## config.mk

```make
export PLATFORM = asap7
export DESIGN_NAME = tlc_phase_arbiter
export DESIGN_NICKNAME = d
export VERILOG_FILES = /design/src/rtl/tlc_phase_arbiter.sv
export SDC_FILE = /design/constraint.sdc
export NUM_CORES = 1
export LEC_CHECK = 0
export CAP_MARGIN = 5
export CORE_MARGIN = 0.5
export CORE_UTILIZATION = 35
export CORNER = BC
export DETAILED_ROUTE_END_ITERATION = 10
export DONT_BUFFER_PORTS = 1
export GPL_TIMING_DRIVEN = 0
export MAX_ROUTING_LAYER = M5
export SYNTH_ARGS = -nofsm -noshare
export SYNTH_HDL_FRONTEND = slang
export SYNTH_SLANG_ARGS = --single-unit
```

## constraint.sdc

```tcl
# times in ps, capacitances in fF
create_clock -name clk -period 583 [get_ports clk]
set_input_delay 58.3 -clock clk [delete_from_list [all_inputs] [get_ports clk]]
set_output_delay 58.3 -clock clk [all_outputs]
set_load 1 [all_outputs]
```

## src/rtl/tlc_phase_arbiter.sv

```systemverilog
// Request arbiter in front of the traffic light controller: latches pedestrian
// and side-road requests, grants them round-robin, lets emergency preemption
// override everything, and hands one phase at a time to the light controller.
module tlc_phase_arbiter #(
  parameter logic [23:0] TIME_BASE     = 24'd9_999_999,
  parameter logic [9:0]  MIN_GAP       = 10'd100,
  parameter logic [9:0]  SERVE_TIMEOUT = 10'd600
) (
  input  logic       clk,
  input  logic       rst,
  input  logic       blink,
  input  logic       ped_main_btn,
  input  logic       ped_side_btn,
  input  logic       veh_side_sense,
  input  logic       emerg_req,
  input  logic       emerg_dir,
  input  logic       phase_ack,
  input  logic       phase_done,
  output logic       phase_valid,
  output logic [2:0] phase_code,
  output logic       phase_abort,
  output logic       ped_main_wait,
  output logic       ped_side_wait,
  output logic       emerg_active,
  output logic       fault,
  output logic       busy
);

  typedef enum logic [2:0] {
    S_IDLE, S_ISSUE, S_SERVE, S_E_ISSUE, S_E_SERVE, S_GAP
  } state_t;

  state_t      state_q, state_d;
  logic [23:0] div_q, div_d;
  logic [2:0]  req_q, req_d;      // previous request inputs, for edge detect
  logic [2:0]  pend_q, pend_d;    // 0 ped_main, 1 ped_side, 2 veh_side
  logic [1:0]  ptr_q, ptr_d;      // last granted source
  logic [1:0]  src_q, src_d;      // source of the phase being issued/served
  logic [2:0]  code_q, code_d;
  logic [9:0]  cnt_q, cnt_d;      // shared timeout / gap counter
  logic        abort_q, abort_d;
  logic        fault_q, fault_d;

  logic        tick;
  logic [2:0]  req_in, rise, clr, reinstate;
  logic [1:0]  cand1, cand2;
  logic        grant_valid;
  logic [1:0]  grant_src;
  logic        timeout;

  function automatic logic [1:0] next_src(input logic [1:0] p);
    return (p == 2'd2) ? 2'd0 : p + 2'd1;
  endfunction

  assign tick    = (div_q == TIME_BASE);
  assign req_in  = {veh_side_sense, ped_side_btn, ped_main_btn};
  assign rise    = req_in & ~req_q;
  // The counter expires on the tick that would take it to zero.
  assign timeout = tick && (cnt_q <= 10'd1);

  // Round-robin pick among pending sources, starting after the last grant.
  always_comb begin
    cand1       = next_src(ptr_q);
    cand2       = next_src(cand1);
    grant_valid = 1'b1;
    grant_src   = ptr_q;
    if (pend_q[cand1])      grant_src = cand1;
    else if (pend_q[cand2]) grant_src = cand2;
    else if (pend_q[ptr_q]) grant_src = ptr_q;
    else                    grant_valid = 1'b0;
  end

  // Next-state logic for the FSM, counters and request bookkeeping.
  always_comb begin
    state_d   = state_q;
    div_d     = tick ? 24'd0 : div_q + 24'd1;
    req_d     = req_in;
    ptr_d     = ptr_q;
    src_d     = src_q;
    code_d    = code_q;
    cnt_d     = cnt_q;
    abort_d   = 1'b0;
    fault_d   = 1'b0;
    clr       = 3'b000;
    reinstate = 3'b000;

    case (state_q)
      S_IDLE: begin
        if (emerg_req) begin
          state_d = S_E_ISSUE;
          code_d  = emerg_dir ? 3'd5 : 3'd4;
        end else if (!blink && grant_valid) begin
          state_d = S_ISSUE;
          src_d   = grant_src;
          code_d  = {1'b0, grant_src} + 3'd1;
        end
      end
      S_ISSUE: begin
        if (phase_ack) begin
          clr[src_q] = 1'b1;
          ptr_d      = src_q;
          cnt_d      = SERVE_TIMEOUT;
          state_d    = S_SERVE;
        end
      end
      S_SERVE: begin
        if (phase_done) begin
          state_d = S_GAP;
          cnt_d   = MIN_GAP;
        end else if (emerg_req) begin
          // Preempted phase goes back into the queue so it is served later.
          abort_d          = 1'b1;
          reinstate[src_q] = 1'b1;
          state_d          = S_E_ISSUE;
          code_d           = emerg_dir ? 3'd5 : 3'd4;
        end else if (timeout) begin
          fault_d = 1'b1;
          state_d = S_GAP;
          cnt_d   = MIN_GAP;
        end else if (tick) begin
          cnt_d = cnt_q - 10'd1;
        end
      end
      S_E_ISSUE: begin
        if (phase_ack) begin
          cnt_d   = SERVE_TIMEOUT;
          state_d = S_E_SERVE;
        end
      end
      S_E_SERVE: begin
        if (phase_done) begin
          state_d = S_GAP;
          cnt_d   = MIN_GAP;
        end else if (timeout) begin
          fault_d = 1'b1;
          state_d = S_GAP;
          cnt_d   = MIN_GAP;
        end else if (tick) begin
          cnt_d = cnt_q - 10'd1;
        end
      end
      S_GAP: begin
        if (emerg_req) begin
          state_d = S_E_ISSUE;
          code_d  = emerg_dir ? 3'd5 : 3'd4;
        end else if (cnt_q == 10'd0) begin
          state_d = S_IDLE;
        end else if (tick) begin
          cnt_d = cnt_q - 10'd1;
        end
      end
      default: state_d = S_IDLE;
    endcase

    // A new edge in the same cycle as its ack keeps the request pending.
    pend_d = (pend_q & ~clr) | rise | reinstate;
  end

  // State and datapath registers, cleared asynchronously.
  always_ff @(posedge clk or posedge rst) begin
    if (rst) begin
      state_q <= S_IDLE;
      div_q   <= 24'd0;
      req_q   <= 3'b000;
      pend_q  <= 3'b000;
      ptr_q   <= 2'd2;
      src_q   <= 2'd0;
      code_q  <= 3'd0;
      cnt_q   <= 10'd0;
      abort_q <= 1'b0;
      fault_q <= 1'b0;
    end else begin
      state_q <= state_d;
      div_q   <= div_d;
      req_q   <= req_d;
      pend_q  <= pend_d;
      ptr_q   <= ptr_d;
      src_q   <= src_d;
      code_q  <= code_d;
      cnt_q   <= cnt_d;
      abort_q <= abort_d;
      fault_q <= fault_d;
    end
  end

  assign phase_valid   = (state_q == S_ISSUE) || (state_q == S_E_ISSUE);
  assign phase_code    = phase_valid ? code_q : 3'd0;
  assign phase_abort   = abort_q;
  assign fault         = fault_q;
  assign ped_main_wait = pend_q[0];
  assign ped_side_wait = pend_q[1];
  assign emerg_active  = (state_q == S_E_ISSUE) || (state_q == S_E_SERVE);
  assign busy          = (state_q != S_IDLE);

endmodule
```

After elaboration in Yosys (flattened, before gate mapping)
Cells that the tools add are included.
Cells by class
  $add $sub $neg: 5
  multiply operators: 0
  div/mod/pow operators: 0
  order comparisons: 6
  equality and inequality tests: 17
  shift-type cells: 0
  muxes and demuxes: 56
  bitwise logic cells: 7
  reductions and logical operators: 17
Operator list (count)
  $mux 10: 8
  $mux 3: 20
  $pmux 10 s4: 1
  $add 24x1->24 const B: 1
  $eq 24x24->1 const B: 1
  $mux 24: 1
  $pmux 3 s6: 1
  $mux 1: 15
  $lt 2x3->1 const B: 4
  $le 10x1->1 const B: 1
  $logic_not 10->1: 1
  $ne 2x2->1 const B: 5
  $sub 10x1->10 const B: 1
  $ne 3x3->1 const B: 3
  $pmux 3 s3: 1
  $mux 2: 4
  $and 3x3->3: 2
  $bmux 1 s2: 3
  $eq 3x2->1 const B: 2
  $eq 3x3->1 const B: 2
  $not 3->3: 2
  $or 3x3->3: 2
  $reduce_and 3->1: 2
  $reduce_bool 3->1: 2
  other kinds (18): 23
Storage, ports and cells
  flip-flop bits (word level): 52
  bits in latches: 0
  RAM bits: 0
  memory bits (read-only): 0
  input port bits: 10
  output and inout port bits: 10
  logic and storage cells: 118
  memories: 0

Logic depth before layout (Yosys ltp)
  word-level depth: 12
  gate-level depth with buffers: 8
  depth with buffers taken out: 6

Worst setup path before layout
OpenSTA, ideal clock, no wires.
  path type: register to register
  start point: reg div_q[0]
  end point: reg div_q[15]
  setup time: 14.8 ps
  data arrival time: 224.5 ps
  data required time: 568.2 ps
  slack: 343.6 ps
  stages on the path, launching flop included: 7
  path buffers: 0
  path through: DFFASRHQNx1 -> OR5x1 -> OR5x1 -> OR4x1 -> OR2x2 -> OAI21x1 -> AND3x2
On the way
  word-level cells in the longest chain between the ends: 2
RTL lines
  start: declaration: line 34  | logic [23:0] div_q, div_d;
  start signal: assignment: line 174  | div_q <= div_d;
  $add 24x1->24 or $eq 24x24->1 (tied branches): line 76, 55
  $mux 24 *: line 76  | div_d = tick ? 24'd0 : div_q + 24'd1;
  named net div_d[15]: line 34
Mark *: on every way through the listed nets, which the timed path passes. The rest lies on a longest branch.
A chain may end at the register's enable or synchronous reset.

Worst setup path after layout
Ends and elaborated chain as after synthesis.

==> impl_metrics.csv <==
group,metric,value,unit
setup_path,crit_top_cell,"OR5x1",
timing,setup_viol_count_final,0,
floorplanning,die_w,12.34,microns
logic_synthesis,synth.area.top_cells,"DFFASRHQNx1, AND3x1, NAND2x1",
grt,grt_max_degree,21,
power,power.leakage,24.16,nW
logic_synthesis,ys.warnings.count,1,
timing,min_period,255.1,ps
final_layout,layout-drive-gt1-share,0.2348,
setup_path,cpMaxStageDelayCell,"DFFASRHQNx1",
grt,grt_usage,0.08870,
clock_tree,clkSinkCount,52,
final_layout,area_growth,13.73,%
power,power_density,8904,mW/mm^2
setup_path,path_cells,"OR5x1 > OR5x1 > OR4x1 > OR2x2 > OAI21x1 > AND3x2",
logic_synthesis,ys_types,39,
floorplanning,std_cell_rows,41,
logic_synthesis,syn_inst,315,
floorplanning,num_io_pins,20,
final_layout,fillers,658,
drt,drc,0,
floorplanning,fp.dieArea,152.4,sq um
drt,drt-vias-per-instance,6.751,
logic_synthesis,synthArstFlopShare,1.000,
drt,drt_wl_total,810,microns
logic_synthesis,synth_ff_type,"DFFASRHQNx1",
clock_tree,ctsHtreeMaxLevel,2,
final_layout,final_cell_mix,"DFFASRHQNx1, TIEHIx1, INVx1",
clock_tree,cts_tree,"built",
clock_tree,clock_latency,44,ps
placement,pre_cts_slack,330.3,ps
drt,dr.pass1.iters,4,
drt,num_vias,3112,
timing,finalClockSkew,3.671,ps
timing,setup_tns,0,ps
placement,dp_hpwl,613.5,microns
min_path,hold_class,"input pin to flop",
floorplanning,core-area,124.9,sq um
timing,finalCritPeriodShare,0.4376,
setup_path,cp_slowest_stage_delay,57,ps
timing,tightest_slew,113.5,ps
final_layout,seqCellArea,19.71,sq um
drt,drtIter0Drc,87,
logic_synthesis,yosysTopAreaCell,"DFFASRHQNx1",
logic_synthesis,ys_ff_latch,52,
final_layout,fin_util,0.4100,
logic_synthesis,synth_top_area_share,0.4377,
logic_synthesis,syn-cell-area,45.04,sq um
grt,grt_pass1_vias,2862,
setup_path,critPathTopFamily,"simple AND/OR/NAND/NOR gates",
timing,rsz0062_at_grt,"false",
placement,dp_cells,450,
setup_path,path_buf_inv,0,
setup_path,end_kind,"flop",
job,drv_cap,0,
timing,setup_ws,327.9,ps
clock_tree,cts_buffers,5,
final_layout,nets,388,
grt,overflow,0,
clock_tree,cts_max_path_buffers,2,
placement,place_congestion,0.5691,
setup_path,arrival,288,ps
final_layout,finalInstanceArea,51.22,sq um
timing,fmax,3920,MHz
timing,slew_violations,0,
final_layout,diodes,0,
run_status,status,"finished clean",
placement,io_buffers,0,
placement,dpl_cell_area,50.16,sq um
clock_tree,cts_setup_buffers,0,
logic_synthesis,syn_avg_cell_area,0.1430,sq um
timing,slew_headroom,0.6452,
final_layout,multi_input_area,22.72,sq um
grt,grt_pass1_wl,1356,microns
clock_tree,root_buffer,"BUFx4",
setup_path,worstPathMaxFanout,6,
final_layout,stdcell_count,461,
clock_tree,clkTransAtPathRegs,22,ps
drt,ant_nets,0,
floorplanning,chipHeight,12.34,microns
floorplanning,initial_core_util,0.3605,
drt,wl_per_cell,1.757,microns
setup_path,start_kind,"flop",
logic_synthesis,yosysSeqAreaShare,0.4377,
setup_path,criticalPathCategory,"flop to flop",
setup_path,required,616,ps
power,peakVddDrop,0.004638,V
timing,finalHoldViolations,0,
==> worst reg2reg max path: cells and delay by family, from the launching register on <==
kind / cells / stage delay [ps]
compound gates: 1 / 9
flops: 1 / 57
simple gates: 5 / 178
==> area by class of cell <==
type,instances,share of cell area
plain buffers,11,0.01623
clock buffers,7,0.01480
clock inverters,1,0.001708
inverters,39,0.03387
multi-input cells,212,0.4435
flip-flops and latches,52,0.3849
well taps,82,0.04668
tie cells,52,0.04441
repair buffers,5,0.01395
==> final timing paths <==
check,slack (ps),end,cells after the start,startpoint
worst max register to register,328,div_q[15]$_DFF_PP0_,6,div_q[0]$_DFF_PP0_
worst max-delay path,328,div_q[15]$_DFF_PP0_,6,div_q[0]$_DFF_PP0_
min in group asynchronous,26,div_q[3]$_DFF_PP0_,1,rst
max in group asynchronous,492,cnt_q[6]$_DFFE_PP0P_,2,rst
worst min-delay path,10,req_q[2]$_DFF_PP0_,1,veh_side_sense
worst min register to register,41,div_q[0]$_DFF_PP0_,0,div_q[0]$_DFF_PP0_
==> layer usage <==
layer  track usage  routed length [microns]  up-vias  part of all wire
M7               -                        0        -                 0
M6               -                        0        0                 0
M5         0.01435                       17        0             0.021
M4         0.01377                       50       17             0.062
M3          0.1373                      409      134              0.50
M2          0.1674                      333     1774              0.41
M1               -                        -     1187                 -
==> synth_stat cells, types with 2 or more instances <==
master	number
DFFASRHQNx1	52
INVx1	37
AND3x1	26
NAND2x1	23
AND2x2	19
AO21x1	18
OA21x2	13
OR3x1	12
OAI21x1	10
OR4x1	10
XOR2x2	10
BUFx2	9
AOI21x1	8
OR5x1	8
NOR2x1	7
OA211x2	7
AND4x1	5
AO221x1	5
OR2x2	4
AND5x1	3
AO22x1	3
AO32x1	3
XNOR2x2	3
BUFx3	2
INVx2	2
NOR3x1	2
OAI22x1	2
==> cell families after synthesis <==
| family | after synthesis | synth area share |
|---|---|---|
| flip-flops | 52 | 0.4377 |
| AO/OA/AOI/OAI | 76 | 0.1991 |
| XOR/XNOR | 14 | 0.05018 |
| AND/OR/NAND/NOR | 121 | 0.2522 |
| adder cells (fa/ha/maj) | 1 | 0.002914 |
| buffers and inverters | 50 | 0.05698 |
| other | 1 | 0.0009712 |
==> flip-flops by register name, summed over array words and instances (netlist names) <==
signal / count
fault: 1
req_q: 3
ptr_q: 2
src_q: 2
cnt_q: 10
phase_abort: 1
code_q: 3
state_q: 3
pend_q: 3
div_q: 24
==> where the power goes <==
part	internal, mW	leakage, nW	switching, mW
combinational	0.0986	17.8	0.134
clock	0.0317	0.641	0.0428
sequential	0.129	5.75	0.0198
total	0.260	24.2	0.196
==> metrics by stage <==
step	power, mW	hold WS, ps
6_report	0.4561	10.37
5_1_grt	0.4769	8.940
4_1_cts	0.4582	10.71
3_5_place_dp	0.3838	43.44
3_3_place_gp	0.3815	41.93
2_1_floorplan	0.3576	40.07
==> timing repair <==
item,4_1_cts,5_1_grt
gates resized for setup,0,0
hold buffers,3,0
endpoints found under the setup margin,0,0
endpoints found under the hold margin,3,0
No activity file was read; power rests on OpenSTA's default activity.
